This run uses the IHP SG13G2 PDK with a modified .lib file. The gates' delay, capacitance and power values were changed, so the results differ from those of the original IHP SG13G2. The other PDK files (.lef, .gds, wire RC) are unchanged.

===== src/rtl/addsub_pkg.sv =====
// Shared definitions for the digit-serial adder/subtractor: FSM state encoding
// and a constant-friendly clog2 for sizing the digit counter.
package addsub_pkg;

    typedef enum logic [1:0] {
        IDLE = 2'd0,
        RUN  = 2'd1,
        DONE = 2'd2
    } state_t;

    function automatic int clog2(input int value);
        int result;
        int v;
        result = 0;
        v = value - 1;
        while (v > 0) begin
            result = result + 1;
            v = v >> 1;
        end
        return result;
    endfunction

endpackage


===== src/rtl/addsub_digit.sv =====
// DIGIT-wide combinational ripple of full-adder cells. c_msb is the carry into
// the top bit, needed alongside cout to detect signed overflow.
module addsub_digit #(
    parameter int DIGIT = 4
) (
    input  logic [DIGIT-1:0] a,
    input  logic [DIGIT-1:0] b,
    input  logic             cin,
    output logic [DIGIT-1:0] s,
    output logic             cout,
    output logic             c_msb
);

    logic [DIGIT:0] c;

    always_comb begin
        c    = '0;
        s    = '0;
        c[0] = cin;
        for (int i = 0; i < DIGIT; i++) begin
            s[i]   = a[i] ^ b[i] ^ c[i];
            c[i+1] = (a[i] & b[i]) | (a[i] & c[i]) | (b[i] & c[i]);
        end
    end

    assign cout  = c[DIGIT];
    assign c_msb = c[DIGIT-1];

endmodule


===== src/rtl/addsub_serial.sv =====
// Digit-serial adder/subtractor: DIGIT bits per clock through a registered carry,
// operands in and result out over valid/ready handshakes.
module addsub_serial
    import addsub_pkg::*;
#(
    parameter int WIDTH = 16,
    parameter int DIGIT = 4
) (
    input  logic             clk,
    input  logic             rst,
    input  logic             in_valid,
    output logic             in_ready,
    input  logic [WIDTH-1:0] a,
    input  logic [WIDTH-1:0] b,
    input  logic             sub,
    output logic             out_valid,
    input  logic             out_ready,
    output logic [WIDTH-1:0] sum,
    output logic             carry_out,
    output logic             overflow,
    output state_t           state
);

    // Handshakes: a transfer happens on a rising edge where valid && ready.
    // in_ready is high only in IDLE, out_valid only in DONE; neither depends
    // combinationally on the partner's signal.

    localparam int N  = WIDTH / DIGIT;
    localparam int CW = (clog2(N) < 1) ? 1 : clog2(N);

    if (WIDTH < 1 || DIGIT < 1 || (WIDTH % DIGIT) != 0) begin : g_bad_cfg
        $error("addsub_serial: DIGIT must divide WIDTH exactly");
    end

    state_t          state_q, state_d;
    logic [WIDTH-1:0] a_sh, b_sh, sum_r;
    logic [WIDTH-1:0] a_nxt, b_nxt, sum_nxt;
    logic            carry_r, ovf_r;
    logic [CW-1:0]   cnt;
    logic [DIGIT-1:0] d_s;
    logic            d_cout, d_cmsb;
    logic            last_step;

    assign last_step = (cnt == CW'(N - 1));

    addsub_digit #(.DIGIT(DIGIT)) u_digit (
        .a     (a_sh[DIGIT-1:0]),
        .b     (b_sh[DIGIT-1:0]),
        .cin   (carry_r),
        .s     (d_s),
        .cout  (d_cout),
        .c_msb (d_cmsb)
    );

    // Results enter at the top of the sum register so the first digit ends at the LSB.
    if (DIGIT == WIDTH) begin : g_single
        assign a_nxt   = '0;
        assign b_nxt   = '0;
        assign sum_nxt = d_s;
    end else begin : g_multi
        assign a_nxt   = a_sh >> DIGIT;
        assign b_nxt   = b_sh >> DIGIT;
        assign sum_nxt = {d_s, sum_r[WIDTH-1:DIGIT]};
    end

    always_ff @(posedge clk or posedge rst) begin
        if (rst) state_q <= IDLE;
        else     state_q <= state_d;
    end

    always_comb begin
        state_d = state_q;
        case (state_q)
            IDLE:    if (in_valid) state_d = RUN;
            RUN:     if (last_step) state_d = DONE;
            DONE:    if (out_ready) state_d = IDLE;
            default: state_d = IDLE;
        endcase
    end

    // Subtraction is A + ~B + 1: invert B at load and seed the carry with sub.
    always_ff @(posedge clk or posedge rst) begin
        if (rst) begin
            a_sh    <= '0;
            b_sh    <= '0;
            sum_r   <= '0;
            carry_r <= 1'b0;
            ovf_r   <= 1'b0;
            cnt     <= '0;
        end else if (state_q == IDLE && in_valid) begin
            a_sh    <= a;
            b_sh    <= b ^ {WIDTH{sub}};
            carry_r <= sub;
            cnt     <= '0;
        end else if (state_q == RUN) begin
            a_sh    <= a_nxt;
            b_sh    <= b_nxt;
            sum_r   <= sum_nxt;
            carry_r <= d_cout;
            if (last_step) begin
                ovf_r <= d_cmsb ^ d_cout;
                cnt   <= '0;
            end else begin
                cnt   <= cnt + 1'b1;
            end
        end
    end

    assign in_ready  = (state_q == IDLE);
    assign out_valid = (state_q == DONE);
    assign sum       = sum_r;
    assign carry_out = carry_r;
    assign overflow  = ovf_r;
    assign state     = state_q;

endmodule

===== config.mk =====
export PLATFORM = ihp-sg13g2
export DESIGN_NAME = addsub_serial
export DESIGN_NICKNAME = d
export VERILOG_FILES = /design/src/rtl/addsub_pkg.sv /design/src/rtl/addsub_digit.sv /design/src/rtl/addsub_serial.sv
export SDC_FILE = /design/constraint.sdc
export NUM_CORES = 1
export LEC_CHECK = 0
export ABC_CLOCK_PERIOD_IN_PS = 5500
export CORE_MARGIN = 17
export CORE_UTILIZATION = 35
export DETAILED_ROUTE_END_ITERATION = 10
export DONT_BUFFER_PORTS = 1
export LIB_FILES = /design/modified/sg13g2_stdcell_typ_1p20V_25C.lib
export PLACE_DENSITY = 0.47
export SLEW_MARGIN = 5
export SYNTH_ARGS = -nofsm -noshare
export SYNTH_HDL_FRONTEND = slang
export SYNTH_SLANG_ARGS = --single-unit

===== constraint.sdc =====
create_clock -name clk -period 5.5 [get_ports clk]
set_clock_uncertainty 0.15 [all_clocks]
set_input_delay 0.825 -clock clk [delete_from_list [all_inputs] [get_ports clk]]
set_output_delay 0.825 -clock clk [all_outputs]
set_load 0.005 [all_outputs]

===== ihp-sg13g2_excerpts/config.mk =====
# Excerpt of ihp-sg13g2/config.mk
# The design's config.mk overrides what is set with ?=.
export DONT_USE_CELLS += \
sg13g2_lgcp_1 \
sg13g2_sighold \
sg13g2_slgcp_1 \
sg13g2_dfrbp_2
export CORE_MARGIN ?= 17.5
export PLACE_DENSITY ?= 0.65
export MIN_ROUTING_LAYER    ?= Metal2
export MAX_ROUTING_LAYER    ?= Metal5

===== ihp-sg13g2_excerpts/tech.lef =====
# Excerpt of ihp-sg13g2/lef/sg13g2_tech.lef
LAYER Metal2
  TYPE ROUTING ;
  DIRECTION VERTICAL ;
  PITCH 0.48 ;
  WIDTH 0.20 ;
END Metal2
LAYER Metal3
  TYPE ROUTING ;
  DIRECTION HORIZONTAL ;
  PITCH 0.42 ;
  WIDTH 0.20 ;
END Metal3
LAYER Metal4
  TYPE ROUTING ;
  DIRECTION VERTICAL ;
  PITCH 0.48 ;
  WIDTH 0.20 ;
END Metal4
LAYER Metal5
  TYPE ROUTING ;
  DIRECTION HORIZONTAL ;
  PITCH 0.42 ;
  WIDTH 0.20 ;
END Metal5
# Excerpt of ihp-sg13g2/lef/sg13g2_stdcell.lef
SITE CoreSite
  CLASS CORE ;
  SIZE 0.48 BY 3.78 ;
END CoreSite

===== ihp-sg13g2_excerpts/setRC.tcl =====
# Excerpt of ihp-sg13g2/setRC.tcl
# kohm/um and pF/um, for estimates until the routed wires are extracted.
set_layer_rc -layer Metal2 -resistance 2.53519E-03 -capacitance 1.69121E-04
set_layer_rc -layer Metal3 -resistance 1.54329E-03 -capacitance 1.82832E-04
set_layer_rc -layer Metal4 -resistance 6.31424E-04 -capacitance 1.66454E-04
set_layer_rc -layer Metal5 -resistance 6.84051E-04 -capacitance 8.57431E-05
set_wire_rc -signal -resistance 2.07259E-03 -capacitance 1.73072E-04
set_wire_rc -clock -resistance 2.48603E-03 -capacitance 1.44812E-04

===== ihp-sg13g2_excerpts/modified/cells.lib =====
/* Modified .lib (not the original IHP SG13G2 values) */
/* An excerpt, not the whole library; the values are the modified ones that the flow read. Cells:
   for some kinds of gate, the type with the most total area after synthesis of the first run. Some
   cells of the worst setup path after layout of the first run are included. Some of that path's
   arcs have their delay table, with only the index points near the path's slews and loads. Of an
   arc's conditions, only those that set its delay on the path are kept. The other tables are
   samples, cut to their first index points. Everything else is left out. */
/* /design/modified/sg13g2_stdcell_typ_1p20V_25C.lib (modified) */
library (sg13g2_stdcell_typ_1p20V_25C) {
  delay_model : table_lookup;
  capacitive_load_unit (1,pf);
  leakage_power_unit : "1pW";
  time_unit : "1ns";
  voltage_unit : "1V";
  nom_voltage : 1.2;
  power_lut_template (POWER_7x7ds1) {
    variable_1 : input_transition_time;
    variable_2 : total_output_net_capacitance;
  }
  lu_table_template (TIMING_DELAY_7x7ds1) {
    variable_1 : input_net_transition;
    variable_2 : total_output_net_capacitance;
  }
  power_lut_template (passive_POWER_7x1ds1) {
    variable_1 : input_transition_time;
  }
  cell (sg13g2_a22oi_1) {
    area : 10.8486;
    cell_leakage_power : 143.031;
    pin (Y) {
      direction : "output";
      function : "!((A1*A2)+(B1*B2))";
      max_capacitance : 0.3;
      timing () {
        related_pin : "A2";
        timing_sense : negative_unate;
        timing_type : combinational;
        when : "(A1 * B1)";
        cell_fall (TIMING_DELAY_7x7ds1) {
          index_1 ("0.174, 0.3294");
          index_2 ("0.001, 0.0234");
          values ( \
            "0.134789, 0.290148", \
            "0.174702, 0.363601" \
          );
        }
      }
    }
    pin (A1) {
      direction : "input";
      capacitance : 0.00235874;
    }
    pin (A2) {
      direction : "input";
      capacitance : 0.00235272;
    }
    pin (B1) {
      direction : "input";
      capacitance : 0.00230878;
    }
    pin (B2) {
      direction : "input";
      capacitance : 0.0022917;
    }
  }
  cell (sg13g2_and2_1) {
    area : 9.072;
    cell_leakage_power : 170.636;
    pin (X) {
      direction : "output";
      function : "(A*B)";
      max_capacitance : 0.3;
      timing () {
        related_pin : "A";
        timing_sense : positive_unate;
        timing_type : combinational;
        cell_rise (TIMING_DELAY_7x7ds1) {
          index_1 ("0.0186, 0.0966");
          index_2 ("0.001, 0.0234");
          values ( \
            "0.0722643, 0.147239", \
            "0.107351, 0.183387" \
          );
        }
      }
    }
    pin (A) {
      direction : "input";
      capacitance : 0.0021866;
    }
    pin (B) {
      direction : "input";
      capacitance : 0.00218106;
    }
  }
  cell (sg13g2_buf_1) {
    area : 7.2576;
    cell_leakage_power : 105.904;
    pin (X) {
      direction : "output";
      function : "A";
      max_capacitance : 0.3;
      timing () {
        related_pin : "A";
        timing_sense : positive_unate;
        timing_type : combinational;
        cell_rise (TIMING_DELAY_7x7ds1) {
          index_1 ("0.0186, 0.0966, 0.174, 0.3294");
          index_2 ("0.0234, 0.039, 0.0648");
          values ( \
            "0.145297, 0.200203, 0.290832", \
            "0.188027, 0.243023, 0.333509", \
            "0.215182, 0.270072, 0.360712", \
            "0.255407, 0.310194, 0.400424" \
          );
        }
      }
    }
    pin (A) {
      direction : "input";
      capacitance : 0.00174281;
    }
  }
  cell (sg13g2_dfrbpq_1) {
    area : 48.9888;
    cell_leakage_power : 607.514;
    pin (Q) {
      direction : "output";
      function : "IQ";
      max_capacitance : 0.3;
      timing () {
        related_pin : "CLK";
        timing_sense : non_unate;
        timing_type : rising_edge;
        cell_rise (TIMING_DELAY_7x7ds1) {
          index_1 ("0.0186, 0.0966");
          index_2 ("0.001, 0.0234");
          values ( \
            "0.187574, 0.265867", \
            "0.23266, 0.311642" \
          );
        }
      }
    }
    pin (CLK) {
      direction : "input";
      capacitance : 0.0025758;
      internal_power () {
        rise_power (passive_POWER_7x1ds1) {
          index_1 ("0.0186, 0.0966, 0.174");
          values ( \
            "0.0145818, 0.0140719, 0.0141067" \
          );
        }
      }
    }
    pin (D) {
      direction : "input";
      capacitance : 0.00132025;
    }
    pin (RESET_B) {
      direction : "input";
      capacitance : 0.00473059;
    }
    ff (IQ,IQN) {
      clear : "RESET_B'";
      clocked_on : "CLK";
      next_state : "D";
    }
  }
  cell (sg13g2_inv_1) {
    area : 5.4432;
    cell_leakage_power : 49.7725;
    pin (Y) {
      direction : "output";
      function : "!(A)";
      max_capacitance : 0.3;
      timing () {
        related_pin : "A";
        timing_sense : negative_unate;
        timing_type : combinational;
        cell_rise (TIMING_DELAY_7x7ds1) {
          index_1 ("0.0186, 0.0966, 0.174");
          index_2 ("0.001, 0.0234, 0.039");
          values ( \
            "0.0289962, 0.119705, 0.180673", \
            "0.0561651, 0.179604, 0.243002", \
            "0.0697376, 0.227052, 0.297844" \
          );
        }
      }
    }
    pin (A) {
      direction : "input";
      capacitance : 0.00209324;
    }
  }
  cell (sg13g2_mux2_1) {
    area : 18.144;
    cell_leakage_power : 145.34;
    pin (X) {
      direction : "output";
      function : "(!S*A0)+(S*A1)";
      max_capacitance : 0.3;
      timing () {
        related_pin : "A0";
        timing_sense : positive_unate;
        timing_type : combinational;
        cell_rise (TIMING_DELAY_7x7ds1) {
          index_1 ("0.0186, 0.0966, 0.174");
          index_2 ("0.001, 0.0234");
          values ( \
            "0.126753, 0.240055", \
            "0.18373, 0.297566", \
            "0.222503, 0.337772" \
          );
        }
      }
      internal_power () {
        related_pin : "S";
        rise_power (POWER_7x7ds1) {
          index_1 ("0.0186, 0.0966");
          index_2 ("0.001, 0.0234");
          values ( \
            "0.00825986, 0.00860621", \
            "0.00817674, 0.00850552" \
          );
        }
      }
    }
    pin (A0) {
      direction : "input";
      capacitance : 0.002002;
    }
    pin (A1) {
      direction : "input";
      capacitance : 0.00207692;
    }
    pin (S) {
      direction : "input";
      capacitance : 0.00363622;
    }
  }
  cell (sg13g2_nand2_1) {
    area : 7.2576;
    cell_leakage_power : 47.9349;
    pin (Y) {
      direction : "output";
      function : "!(A*B)";
      max_capacitance : 0.3;
      timing () {
        related_pin : "A";
        timing_sense : negative_unate;
        timing_type : combinational;
        cell_rise (TIMING_DELAY_7x7ds1) {
          index_1 ("0.0186, 0.0966, 0.174");
          index_2 ("0.001, 0.0234");
          values ( \
            "0.0440729, 0.168509", \
            "0.0847889, 0.251255", \
            "0.105108, 0.316818" \
          );
        }
      }
    }
    pin (A) {
      direction : "input";
      capacitance : 0.00259734;
    }
    pin (B) {
      direction : "input";
      capacitance : 0.00268031;
    }
  }
  cell (sg13g2_nor2_1) {
    area : 7.2576;
    cell_leakage_power : 93.7036;
    pin (Y) {
      direction : "output";
      function : "!(A+B)";
      max_capacitance : 0.3;
    }
    pin (A) {
      direction : "input";
      capacitance : 0.00209807;
    }
    pin (B) {
      direction : "input";
      capacitance : 0.00201415;
    }
  }
  cell (sg13g2_nor2b_1) {
    area : 9.072;
    pin (Y) {
      direction : "output";
      function : "!(A+!B_N)";
      max_capacitance : 0.3;
      timing () {
        related_pin : "B_N";
        timing_sense : positive_unate;
        timing_type : combinational;
        cell_rise (TIMING_DELAY_7x7ds1) {
          index_1 ("0.174, 0.3294");
          index_2 ("0.001, 0.0234");
          values ( \
            "0.171435, 0.34928", \
            "0.212841, 0.391761" \
          );
        }
      }
    }
    pin (A) {
      direction : "input";
      capacitance : 0.0020172;
    }
    pin (B_N) {
      direction : "input";
      capacitance : 0.00156349;
    }
  }
  cell (sg13g2_o21ai_1) {
    area : 9.072;
    cell_leakage_power : 162.099;
    pin (Y) {
      direction : "output";
      function : "!((A1+A2)*B1)";
      max_capacitance : 0.3;
      timing () {
        related_pin : "B1";
        timing_sense : negative_unate;
        timing_type : combinational;
        when : "(!A1 * A2)";
        cell_rise (TIMING_DELAY_7x7ds1) {
          index_1 ("0.0186, 0.0966");
          index_2 ("0.001, 0.0234, 0.039");
          values ( \
            "0.0458698, 0.18176, 0.273264", \
            "0.087486, 0.257698, 0.351192" \
          );
        }
      }
      internal_power () {
        related_pin : "B1";
        rise_power (POWER_7x7ds1) {
          index_1 ("0.0186, 0.0966");
          index_2 ("0.001, 0.0234, 0.039");
          values ( \
            "0.00252016, 0.0032844, 0.00327306", \
            "0.00229194, 0.00293317, 0.00299116" \
          );
        }
      }
    }
    pin (A1) {
      direction : "input";
      capacitance : 0.00333783;
    }
    pin (A2) {
      direction : "input";
      capacitance : 0.00330719;
    }
    pin (B1) {
      direction : "input";
      capacitance : 0.00317753;
    }
  }
  cell (sg13g2_or2_1) {
    area : 9.072;
    cell_leakage_power : 97.6607;
    pin (X) {
      direction : "output";
      function : "(A+B)";
      max_capacitance : 0.3;
      timing () {
        related_pin : "A";
        timing_sense : positive_unate;
        timing_type : combinational;
        cell_rise (TIMING_DELAY_7x7ds1) {
          index_1 ("0.0186, 0.0966");
          index_2 ("0.001, 0.0234, 0.039");
          values ( \
            "0.112733, 0.244682, 0.331548", \
            "0.187061, 0.320056, 0.407028" \
          );
        }
      }
    }
    pin (A) {
      direction : "input";
      capacitance : 0.00224656;
    }
    pin (B) {
      direction : "input";
      capacitance : 0.00209038;
    }
  }
  cell (sg13g2_xnor2_1) {
    area : 14.5152;
    cell_leakage_power : 111.017;
    pin (Y) {
      direction : "output";
      function : "!(A^B)";
      max_capacitance : 0.3;
      timing () {
        related_pin : "A";
        timing_sense : non_unate;
        timing_type : combinational;
        cell_rise (TIMING_DELAY_7x7ds1) {
          index_1 ("0.0186, 0.0966");
          index_2 ("0.001, 0.0234");
          values ( \
            "0.0734347, 0.25166", \
            "0.110616, 0.295087" \
          );
        }
      }
    }
    pin (A) {
      direction : "input";
      capacitance : 0.00416012;
    }
    pin (B) {
      direction : "input";
      capacitance : 0.00376535;
    }
  }
}

# results with the modified .lib
Word-level counts from Yosys, hierarchy flattened
Cells that the tools add are included.
Widths: inputs -> output; s select.
{"block": "classes", "addsub": 1, "n_eq_ne": 6, "n_mux": 13, "bitwise": 31, "n_reduce_logical": 6}
{"op": "$mux 16", "count": 4}
{"op": "$xor 16x16->16", "count": 1}
{"op": "$and 1x1->1", "count": 12}
{"op": "$mux 2", "count": 6}
{"op": "$xor 1x1->1", "count": 9}
{"op": "$or 1x1->1", "count": 8}
{"op": "$pmux 2 s3", "count": 1}
{"op": "$reduce_and 3->1", "count": 2}
{"op": "$eq 2x2->1 const B", "count": 2}
{"op": "$ne 2x2->1 const B", "count": 2}
{"op": "$add 2x1->2 const B", "count": 1}
{"op": "$eq 2x1->1 const B", "count": 1}
{"op": "$logic_not 2->1", "count": 1}
{"op": "$mux 1", "count": 2}
{"op": "$ne 2x1->1 const B", "count": 1}
{"op": "$reduce_and 2->1", "count": 1}
{"op": "$reduce_bool 2->1", "count": 1}
{"op": "$logic_and 1x1->1", "count": 1}
{"op": "$not 1->1", "count": 1}
{"block": "totals", "register_bits": 54, "input_bits": 37, "out_inout_bits": 22, "wordCells": 64}

Depth between registers and ports, before layout
Gate-level depths: netlist of the first run.
{"block": "depth", "word_depth": 14, "ltp_mapped": 7, "depth_no_buf": 4}

By module
Synthesis of the first run repeated with hierarchy kept, for this count alone.
{"block": "hier_totals", "hier_cells": 239, "hier_area_um2": 4711.5}
{"module": "addsub_serial", "instances": 1, "cells_per_inst": 213, "area_each_um2": 4428.5, "seq_area_each_um2": 2645.4}
{"module": "addsub_digit", "instances": 1, "cells_per_inst": 26, "area_each_um2": 283.0, "seq_area_each_um2": 0.0}

Worst setup path after synthesis of the first run
No wires, ideal clock.
{"block": "synth_timing", "kind": "input port to flip-flop", "from": "input port sub", "to": "register b_sh[0]", "setup_ns": 0.169, "arrival_time_ns": 1.569, "t_required_ns": 5.181, "slack_ns": 3.612, "cell_stages": 4, "n_path_buf": 2, "cell_sequence": "buf_1 > buf_1 > xnor2_1 > o21ai_1"}
{"block": "synth_via", "elab_chain_cells": 2}
{"element": "start: declaration", "line": "addsub_serial.sv:15", "rtl": "input logic sub,"}
{"element": "$xor 16x16->16", "line": "addsub_serial.sv:92", "rtl": "b_sh <= b ^ {WIDTH{sub}};"}
{"element": "$mux 16", "line": "addsub_serial.sv:90", "rtl": "end else if (state_q == IDLE && in_valid) begin"}
{"element": "end signal: assignment", "line": "addsub_serial.sv:92"}
{"element": "end signal: assignment", "line": "addsub_serial.sv:97", "rtl": "b_sh <= b_nxt;"}
{"element": "end: declaration", "line": "addsub_serial.sv:36", "rtl": "logic [WIDTH-1:0] a_sh, b_sh, sum_r;"}
No other way between the ends.
A chain may end at the register's enable or synchronous reset.

Worst setup path in the final report of the first run
{"block": "layout_timing", "from": "register state_q[0] (netlist: state[0])", "to": "register a_sh[7]"}
{"block": "layout_via", "elab_chain_cells": 3, "elab_cells_between_ends": 5, "cone_classes": "eq/ne: 1; mux: 1; reduce/logical: 3"}
{"element": "start: declaration", "line": "addsub_serial.sv:35", "rtl": "state_t state_q, state_d;"}
{"element": "start signal: assignment", "line": "addsub_serial.sv:68", "rtl": "else state_q <= state_d;"}
{"element": "$logic_not 2->1", "line": "addsub_serial.sv:90"}
{"element": "$logic_and 1x1->1", "line": "addsub_serial.sv:90"}
{"element": "$mux 16 or $reduce_bool 2->1 (tied branches)"}
{"element": "end signal: assignment", "line": "addsub_serial.sv:96", "rtl": "a_sh <= a_nxt;"}
{"element": "end: declaration", "line": "addsub_serial.sv:36"}
Several ways; a longest one is shown, not always the timed one.

Cells and area after synthesis of the first run, for the excerpt's cell types
{"cell_type": "dfrbpq_1", "count": 54, "area_um2": 2645.4}
{"cell_type": "mux2_1", "count": 26, "area_um2": 471.7}
{"cell_type": "o21ai_1", "count": 42, "area_um2": 381.0}
{"cell_type": "xnor2_1", "count": 20, "area_um2": 290.3}
{"cell_type": "a22oi_1", "count": 16, "area_um2": 173.6}
{"cell_type": "nand2_1", "count": 20, "area_um2": 145.2}
{"cell_type": "inv_1", "count": 19, "area_um2": 103.4}
{"cell_type": "buf_1", "count": 10, "area_um2": 72.6}
{"cell_type": "nor2_1", "count": 7, "area_um2": 50.8}
{"cell_type": "nor2b_1", "count": 4, "area_um2": 36.3}
{"cell_type": "or2_1", "count": 4, "area_um2": 36.3}
{"cell_type": "and2_1", "count": 1, "area_um2": 9.1}
{"cell_type": "types not in the excerpt (12)", "count": 36, "area_um2": 381.0}
{"cell_type": "all cells", "count": 259, "area_um2": 4796.7}

Slew, load and delay along the final worst setup path of the first run
With extracted wires. A load is pins plus wire; the timer also models wire resistance, so a delay can differ from the table's value at that load.
{"block": "layout_path_start", "kind": "flip-flop to flip-flop", "launch_clk_at_ns": 0.2898}
{"cell_type": "dfrbpq_1", "arc": "CLK -> Q", "edge_in_out": "rise -> rise", "wire_delay_in_ns": 0.0000, "input_slew_ns": 0.0575, "output_load_pF": 0.0064, "arc_delay_ns": 0.2288}
{"cell_type": "buf_1", "arc": "A -> X", "edge_in_out": "rise -> rise", "wire_delay_in_ns": 0.0000, "input_slew_ns": 0.0437, "output_load_pF": 0.0354, "arc_delay_ns": 0.2009}
{"cell_type": "nor2b_1", "arc": "B_N -> Y", "edge_in_out": "rise -> rise", "wire_delay_in_ns": 0.0004, "input_slew_ns": 0.1883, "output_load_pF": 0.0214, "arc_delay_ns": 0.3371}
{"cell_type": "buf_1", "arc": "A -> X", "edge_in_out": "rise -> rise", "wire_delay_in_ns": 0.0001, "input_slew_ns": 0.2685, "output_load_pF": 0.0304, "arc_delay_ns": 0.2638}
{"cell_type": "buf_1", "arc": "A -> X", "edge_in_out": "rise -> rise", "wire_delay_in_ns": 0.0006, "input_slew_ns": 0.1646, "output_load_pF": 0.0406, "arc_delay_ns": 0.2720}
{"cell_type": "buf_1", "arc": "A -> X", "edge_in_out": "rise -> rise", "wire_delay_in_ns": 0.0008, "input_slew_ns": 0.2155, "output_load_pF": 0.0336, "arc_delay_ns": 0.2616}
{"cell_type": "a22oi_1", "arc": "A2 -> Y", "edge_in_out": "rise -> fall", "wire_delay_in_ns": 0.0002, "input_slew_ns": 0.1806, "output_load_pF": 0.0040, "arc_delay_ns": 0.1577}
{"cell_type": "o21ai_1", "arc": "B1 -> Y", "edge_in_out": "fall -> rise", "wire_delay_in_ns": 0.0000, "input_slew_ns": 0.0924, "output_load_pF": 0.0055, "arc_delay_ns": 0.1189}
{"block": "layout_capture", "arrival_time_ns": 2.1328, "t_required_ns": 5.4496, "slack_ns": 3.3168}

# results with the modified .lib
==> results of run 1 <==
## cells by family after synthesis
logic type,after synthesis
muxes,26
buffers and inverters,35
and+or+nand+nor,55
AOI/OAI and AO/OA,66
DFF,54
xor gates and xnor gates,23
## metrics by stage
| step | cells | util, % |
|---|---|---|
| finish | 279 | 37.8 |
| global placement | 268 | 36.6 |
| CTS | 279 | 37.8 |
| global route | 279 | 37.8 |
| detailed placement | 268 | 36.6 |
| floorplan | 259 | - |
## metal layers
metal | wire, microns | part of all wire [%] | up-vias | track usage, %
Metal1 | - | - | 972 | -
Metal2 | 4220 | 51 | 795 | 12.1
Metal3 | 4060 | 49 | 7 | 8.98
Metal4 | 40 | 0.48 | 0 | 0
Metal5 | 0 | 0 | - | 0
## placed cells by master (no fill, tap or decap)
cell type,n
a21o_1,3
a21oi_1,3
a221oi_1,2
a22oi_1,16
and2_1,1
buf_1,25
buf_4,11
dfrbpq_1,54
inv_1,19
mux2_1,26
nand2_1,20
nand2_2,2
nand2b_1,3
nand2b_2,1
nand3_1,11
nor2_1,7
nor2b_1,4
nor3_1,1
nor4_1,1
o21ai_1,42
or2_1,4
xnor2_1,20
xor2_1,3
## state kept, by name, summed over array words and instances (netlist names)
signal     cells
a_sh          16
b_sh          16
sum           16
cnt            2
state          2
carry_out      1
overflow       1
## layout make-up
type | instances | area share [%]
Inverter | 19 | 2.07
Multi-Input combinational cell | 170 | 38.3
Clock buffer | 11 | 3.19
Timing Repair Buffer | 25 | 3.62
Sequential cell | 54 | 52.8
## worst max path at each step
stage	endpoint	slack (ns)
4_1_cts	b_sh[6]	3.23
5_1_grt	b_sh[9]	3.10
3_3_place_gp	b_sh[13]	3.22
3_5_place_dp	b_sh[13]	3.19
6_report	a_sh[7]	3.32
2_1_floorplan	a_sh[0]	2.99
## critical path: stages (launching register included)
cell,delay (ns)
dfrbpq_1,0.23
buf_1,0.20
nor2b_1,0.34
buf_1,0.26
buf_1,0.27
buf_1,0.26
a22oi_1,0.16
o21ai_1,0.12
## power by group through the flow
stage,combinational [mW],clock [mW],sequential [mW]
2_1_floorplan,0.359,0,1.09
3_3_place_gp,0.429,0,1.13
3_5_place_dp,0.431,0,1.13
4_1_cts,0.434,0.140,1.12
5_1_grt,0.483,0.153,1.13
6_report,0.429,0.134,1.11
==> run_results.csv, run 1 <==
group,metric,value,unit
status,status,"completed",
timing,drv_fanout,0,
timing,rsz0062_at_grt,"false",
synthesis,synth-seq-cells,54,
critical_path,worstSetupStartpointType,"register",
timing,setup_slack,3.32,ns
critical_path,reg2reg_to,"a_sh[7]",
critical_path,path_class,"register to register",
synthesis,netlist_area,4800,sq um
placed_design,placed_area,4850,sq um
synthesis,synth_common_cells,"dfrbpq_1, o21ai_1, mux2_1",
timing,holdWs,0.253,ns
critical_path,regToRegStartpoint,"state[0]",
cts,cts_root_buffer,"buf_4",
synthesis,ys.flop_type,"dfrbpq_1",
routing,via_per_inst,6.36,
cts,postCtsSetupBuffers,0,
synthesis,synth_xor_area_share,6.96,%
critical_path,critPathMaxFanout,8,
placed_design,place_congestion,0.488,
hold_path,min_to,"cnt[1]",
floorplanning,coreArea,13200,sq um
routing,wirelength,8320,microns
synthesis,synth_compound_area_share,13.5,%
cts,clk_pin_slew,0.06,ns
global_route,grt_pass1_vias,1982,
timing,finalMaxSlewViolations,0,
critical_path,r2r_cells,7,
routing,routed-via-count,1774,
global_route,grt_remaining_overflow,0,
global_route,grt_pass1_wl,12900,microns
critical_path,cp-startpoint,"state[0]",
critical_path,cp.arrival,2.13,ns
critical_path,reg2reg_slack,3.32,ns
floorplanning,rows,30,
job,drv_cap,0,
synthesis,yosysTopAreaCellShare,55.2,%
cts,h-tree-depth,3,
routing,drt-initial-drc-count,83,
synthesis,yosysSeqAreaShare,55.2,%
cts,cts_buffer_depth,2,
global_route,antenna_found_initial,0,
synthesis,syn_inst,259,
timing,timing.fmax,458,MHz
power,seqPwrFrac,66.4,%
cts,hold_buffers,0,
cts,post_cts_resize_count,0,
cts,clk_latency,0.29,ns
synthesis,syn-mean-instance-area,18.5,sq um
timing,post-route-period-util,39.7,%
timing,setup_tns,0,ns
critical_path,crit_path_end_kind,"register",
power,power.switching,369,uW
layout,area_growth,4.35,%
hold_path,hp-start,"cnt[1]",
power,intPower,1.31,mW
timing,worst_slew_pin_slew,0.328,ns
global_route,grt_use_total,5.18,%
placed_design,hpwlAfterDp,6520,microns
layout,fin_area,5010,sq um
floorplanning,fp.dieArea,22800,sq um
power,p_sw_share,22.0,%
critical_path,cp.required,5.45,ns
synthesis,synth_comb_area_leader,"compound AO/OA/AOI/OAI gates",
timing,slew_headroom,86.9,%
hold_path,hold_depth,2,
routing,route.detailed.drc,0,
synthesis,synth_mux_area_share,9.83,%
power,max-vdd-ir-drop,2880,uV
layout,multiInputGateArea,1920,sq um
timing,setup_viol,0,
hold_path,hold_class,"register to register",
layout,antenna_cells,0,
timing,hold_viol_final,0,
layout,n_fill_cell,849,
floorplanning,n_tap_cell,0,
synthesis,ys_warn_count,1,
layout,register_area,2650,sq um
power,pwr-share-clk,8.0,%
floorplanning,chipHeight,151,microns
cts,cts.sink_count,54,
global_route,grt_start_max_net_pins,18,
placed_design,portBuffers,0,
power,p_comb_share,25.6,%
floorplanning,die_w,151,microns
cts,cts_tree,"built",
routing,wl_per_cell,29.8,microns
cts,cts_buffers,9,
layout,fin_nets,316,
synthesis,synth.largest_area_cell,"dfrbpq_1",
power,power_density,335,nW/um^2
layout,drive_gt1_share,5.02,%
floorplanning,ioPinCount,59,
power,p_total,1.68,mW
routing,dr.pass1.iters,4,
timing,period_needed,2.18,ns
synthesis,synth.most_common_cell,"dfrbpq_1",
placed_design,dpl_worst_slack,3.19,ns
synthesis,synth_area_leaders,"dfrbpq_1, mux2_1, o21ai_1",
power,leakage,353,nW
floorplanning,start_util,36.3,%
synthesis,synthesis.nets,296,
synthesis,synth-simple-area-share,9.61,%
synthesis,yosysUniqueCellTypes,24,
routing,antenna_left,0,
(Power assumes the default switching activity.)
==> run 2, diff against run 1 <==
- ABC_CLOCK_PERIOD_IN_PS: 5500 -> 1980
- PLACE_DENSITY: 0.47 -> 0.48
- clock period: 5.5 -> 1.98 ns (I/O delays scaled with it)
# results with the modified .lib
==> run 2 against run 1 <==
Net effect:
- clock power increased to 2.8 times the previous value
- cell count rose by 4.7%
- cell area up 2.2%
- die area unchanged
- critical path type unchanged
- sequential share of layout area down 1.1 points
- utilization up 0.82 points
- combinational power rose to 2.8 times the previous value
- worst setup slack worse by 3.0 ns
- largest cell class unchanged
- flip-flop and latch count is the same
==> run_results.csv, run 2 (synthesis results as in run 1) <==
group,metric,value,unit
routing,route.detailed.drc,0,
cts,cts.sink_count,54,
layout,final_common_cell,"dfrbpq_1",
routing,wl_per_cell,28.9,microns
global_route,grt_remaining_overflow,0,
global_route,grt_use_total,5.39,%
floorplanning,die_w,151,microns
cts,cts_tree,"built",
hold_path,hp-start,"a[15]",
hold_path,min_to,"a_sh[15]",
floorplanning,start_util,36.3,%
power,p_total,4.69,mW
critical_path,path_class,"register to register",
critical_path,cp.arrival,1.66,ns
placed_design,hpwlAfterDp,6640,microns
routing,antenna_left,0,
timing,setup_tns,0,ns
floorplanning,ioPinCount,59,
floorplanning,coreArea,13200,sq um
cts,postCtsSetupBuffers,0,
critical_path,critPathMaxFanout,8,
layout,area_growth,6.62,%
critical_path,path_cells,"nor2_1 -> nand2_2 -> buf_1 -> buf_1 -> nand3_1 -> o21ai_1",
hold_path,hold_class,"primary input to register",
critical_path,cpMostUsedCell,"buf_1",
global_route,antenna_found_initial,0,
cts,hold_buffers,0,
global_route,grt_pass1_wl,13300,microns
timing,period_needed,1.69,ns
floorplanning,n_tap_cell,0,
floorplanning,rows,30,
floorplanning,chipHeight,151,microns
timing,hold_viol_final,0,
timing,timing.fmax,592,MHz
cts,clk_pin_slew,0.07,ns
hold_path,hold_depth,2,
critical_path,path_depth,6,
critical_path,cp.required,1.95,ns
cts,cts_buffer_depth,2,
critical_path,cp-startpoint,"state[0]",
critical_path,cp_slowest_cell,"dfrbpq_1",
cts,cts_root_buffer,"buf_4",
job,drv_cap,0,
routing,dr.pass1.iters,4,
layout,instances_no_fill,292,
routing,via_per_inst,6.05,
cts,h-tree-depth,3,
routing,routed-via-count,1766,
placed_design,place_congestion,0.481,
layout,fin_area,5110,sq um
timing,rsz0062_at_grt,"false",
routing,drt-initial-drc-count,39,
timing,drv_fanout,0,
timing,worst_slew_pin_slew,0.299,ns
critical_path,reg2reg_to,"b_sh[12]",
placed_design,dpl.cell_count,280,
critical_path,crit_path_end_kind,"register",
critical_path,regToRegStartpoint,"state[0]",
cts,clk_latency,0.29,ns
layout,drive_gt1_share,5.82,%
placed_design,placed_area,4940,sq um
power,max-vdd-ir-drop,11500,uV
global_route,grt_pass1_vias,1983,
critical_path,r2r_cells,6,
critical_path,cp_top_family,"simple AND/OR/NAND/NOR gates",
placed_design,portBuffers,0,
cts,post_cts_resize_count,0,
power,leakage,348,nW
timing,post-route-period-util,85.3,%
floorplanning,fp.dieArea,22800,sq um
routing,wirelength,8440,microns
global_route,grt_start_max_net_pins,18,
layout,fin_nets,329,
critical_path,worstSetupStartpointType,"register",
layout,antenna_cells,0,
status,status,"completed",
power,power_density,916,nW/um^2
cts,cts_buffers,9,
timing,setup_viol,0,
critical_path,reg2reg_slack,0.29,ns
timing,slew_headroom,88.1,%
timing,finalMaxSlewViolations,0,
critical_path,worst-path-buf-inv,2,
layout,layout_common_cells,"dfrbpq_1, o21ai_1, buf_1, mux2_1",
layout,utilization,38.7,%
critical_path,cp_slowest_stage_delay,0.32,ns
==> run 2: changes by cell type in the layout (fill, tap and decap cells not counted), sizes merged <==
cell	delta
buf	+12
dlygate4sd3	+1
==> run 2: cell type report <==
cell class / count / area (sq um)
fillers: 850 / 8110
flip-flops and latches: 54 / 2650
multi-input cells: 170 / 1920
repair buffers: 38 / 288
clock buffers: 11 / 160
inverters: 19 / 105
==> run 2: per-stage QoR <==
step           hold WS, ns  setup WS, ns
2_1_floorplan        0.193         0.396
3_3_place_gp         0.228         0.323
3_5_place_dp         0.225         0.280
4_1_cts            0.00394         0.245
5_1_grt            0.00394        0.0740
6_report            0.0216         0.291
==> run 2: worst max-delay path by stage <==
stage / to / slack (ns)
2_1_floorplan: b_sh[1] / 0.40
3_3_place_gp: b_sh[7] / 0.32
3_5_place_dp: b_sh[12] / 0.28
4_1_cts: b_sh[12] / 0.24
5_1_grt: b_sh[12] / 0.07
6_report: b_sh[12] / 0.29
==> run 2: layer usage <==
metal | track usage [%] | routed length (microns) | vias to the layer above
Metal2 | 13.0 | 4380 | 766
Metal4 | 0 | 47 | 0
Metal3 | 9.00 | 4010 | 9
Metal1 | - | - | 991
Metal5 | 0 | 0 | -
==> run 2: report_power, final <==
group	total [mW]	switching [mW]	internal, mW
logic	1.22	0.582	0.639
clock network	0.381	0.224	0.156
registers	3.08	0.223	2.86
total	4.69	1.03	3.66
==> run 3, diff against run 2 <==
- BUFFER_PORTS_ARGS: default -> -buffer_cell sg13g2_buf_2
- DONT_BUFFER_PORTS: 1 -> default
- PLACE_DENSITY: 0.48 -> 0.54
- SYNTH_HIERARCHICAL: default -> 1
# results with the modified .lib
==> run 3 against run 2 <==
Net effect:
- clock power down 5%
- cell area up 9.0%
- largest power group unchanged
- count of clock-buffer cells in the layout unchanged
- synthesized area down 1.8%
- highest routed layer unchanged
==> run_results.csv, run 3 <==
group,metric,value,unit
cts,cts_root_buffer,"buf_4",
synthesis,synth.largest_area_cell,"dfrbpq_1",
layout,antenna_cells,0,
floorplanning,ioPinCount,59,
layout,layout_common_cells,"buf_2, dfrbpq_1, buf_1, o21ai_1, mux2_1",
synthesis,synth-seq-cells,54,
placed_design,dpl.cell_count,318,
critical_path,crit_path_end_kind,"register",
placed_design,portBuffers,58,
power,intPower,3.79,mW
critical_path,reg2reg_slack,0.13,ns
power,max-vdd-ir-drop,5220,uV
power,p_total,4.75,mW
hold_path,hold_class,"primary input to register",
critical_path,critPathMaxFanout,5,
synthesis,ys.flop_type,"dfrbpq_1",
placed_design,hpwlAfterDp,6420,microns
global_route,grt_pass1_wl,12400,microns
critical_path,worstSetupStartpointType,"register",
synthesis,synth_common_cells,"dfrbpq_1, o21ai_1, mux2_1",
critical_path,cp.required,1.94,ns
timing,holdWs,0.103,ns
layout,final_common_cell,"buf_2",
global_route,antenna_found_initial,0,
global_route,grt_use_total,5.01,%
synthesis,synth_xor_area_share,8.01,%
global_route,busiest_layer,"Metal2",
routing,wirelength,8000,microns
timing,timing.fmax,540,MHz
cts,cts_buffers,9,
synthesis,synth_mux_area_share,12.3,%
timing,drv_fanout,0,
global_route,grt_start_max_net_pins,9,
cts,clk_latency,0.30,ns
critical_path,path_class,"register to register",
global_route,use_metal4,0,%
routing,wl_per_cell,23.8,microns
synthesis,yosysTopAreaCellShare,56.1,%
synthesis,ys_warn_count,4,
layout,drive_gt1_share,23.2,%
layout,n_fill_cell,810,
routing,route.detailed.drc,0,
placed_design,placed_area,5360,sq um
status,status,"completed",
routing,via_per_inst,5.51,
synthesis,netlist_area,4710,sq um
routing,routed-via-count,1853,
synthesis,synth_comb_area_leader,"multiplexers",
layout,fin_area,5570,sq um
synthesis,synth_area_leaders,"dfrbpq_1, mux2_1, xnor2_1",
synthesis,synthesis.nets,276,
synthesis,synth.most_common_cell,"dfrbpq_1",
power,power_density,852,nW/um^2
timing,period_needed,1.85,ns
synthesis,yosysUniqueCellTypes,22,
power,power.switching,956,uW
power,pwr-share-clk,7.6,%
timing,hold_viol_final,0,
timing,worst_slew_pin_slew,0.225,ns
floorplanning,die_w,150,microns
floorplanning,fp.dieArea,22500,sq um
global_route,metal3_usage,8.54,%
global_route,grt_pass1_vias,1963,
synthesis,syn_inst,239,
floorplanning,start_util,35.9,%
timing,slew_headroom,91.0,%
synthesis,synth_compound_area_share,11.2,%
floorplanning,n_tap_cell,0,
floorplanning,rows,30,
power,p_comb_share,27.5,%
cts,h-tree-depth,3,
power,p_sw_share,20.1,%
power,seqPwrFrac,64.9,%
routing,antenna_left,0,
synthesis,yosysSeqAreaShare,56.1,%
synthesis,synth-simple-area-share,7.39,%
timing,setup_tns,0,ns
routing,drt-initial-drc-count,104,
floorplanning,chipHeight,150,microns
job,drv_cap,0,
critical_path,cp.arrival,1.82,ns
timing,finalMaxSlewViolations,0,
cts,cts_tree,"built",
global_route,use_metal2,11.8,%
layout,area_growth,18.3,%
cts,cts.sink_count,54,
timing,setup_viol,0,
placed_design,place_congestion,0.491,
layout,instances_no_fill,336,
routing,dr.pass1.iters,4,
layout,fin_nets,373,
timing,post-route-period-util,93.5,%
global_route,grt_remaining_overflow,0,
cts,cts_buffer_depth,2,
power,leakage,335,nW
cts,hold_buffers,0,
cts,clk_pin_slew,0.06,ns
floorplanning,coreArea,13100,sq um
synthesis,syn-mean-instance-area,19.7,sq um
==> run 3: changes by cell type in the layout (fill, tap and decap cells not counted), sizes merged, moves of 2 or more <==
cell    before  now
a22oi       16   14
o21ai       42   35
mux2        26   32
buf         48  111
nor2         7    3
or2          4    1
xnor2       20   23
nor2b        4    2
a221oi       2    0
nand2       22   20
==> run 3: worst paths after layout <==
check,startpoint,to,cells past startpoint
worst max-delay path,a_sh[0],overflow,7
worst min-delay path,a[15],a_sh[15],3
worst max register to register,a_sh[0],overflow,7
worst min register to register,a_sh[6],a_sh[6],2
max in group asynchronous,rst,b_sh[4],4
min in group asynchronous,rst,a_sh[0],3
==> run 3: per-layer routing <==
layer   wire length (microns)  share of wire [%]  vias to the layer above
Metal1                      -                  -                     1052
Metal2                   4240                 53                      786
Metal3                   3700                 46                       15
Metal4                     58               0.73                        0
Metal5                      0                  0                        -
==> run 3: cells by family after synthesis <==
logic type / Yosys count
buf+inv: 32
xor+xnor: 26
simple gates: 41
mux: 32
flops: 54
compound gates: 54
==> run 3: final cells by class <==
class | count | area, sq um | share of cell area (%)
clock buffer | 11 | 160 | 2.86
inverter | 18 | 99.8 | 1.79
multi-input combinational | 153 | 1830 | 32.9
sequential | 54 | 2650 | 47.5
timing repair buffer | 100 | 833 | 14.9
==> run 3: worst max-delay path, stage by stage, from the launching register on <==
cell	delay (ns)
dfrbpq_2	0.25
o21ai_1	0.22
buf_1	0.17
a21o_1	0.16
a21o_1	0.15
nand3_1	0.20
xnor2_1	0.20
o21ai_1	0.17
==> run 3: power groups by stage <==
stage | Sequential [mW] | Clock (mW) | Combinational [mW]
after global routing | 3.13 | 0.420 | 1.48
after CTS | 3.09 | 0.377 | 1.30
after global placement | 3.12 | 0 | 1.30
after floorplan | 3.07 | 0 | 0.975
after detailed placement | 3.13 | 0 | 1.30
final | 3.08 | 0.362 | 1.31
==> run 3: what timing repair did <==
action                                  4_1_cts  5_1_grt
setup buffers                                 0        7
endpoints found under the hold margin         0        0
resized for setup                             0        2
endpoints found under the setup margin        0        1
==> run 3: per-stage QoR <==
step | setup slack [ns] | util, %
3_3_place_gp | 0.165 | 40.8
6_report | 0.130 | 42.5
2_1_floorplan | 0.287 | -
3_5_place_dp | 0.159 | 40.8
5_1_grt | -0.0144 | 42.5
4_1_cts | 0.124 | 42.1
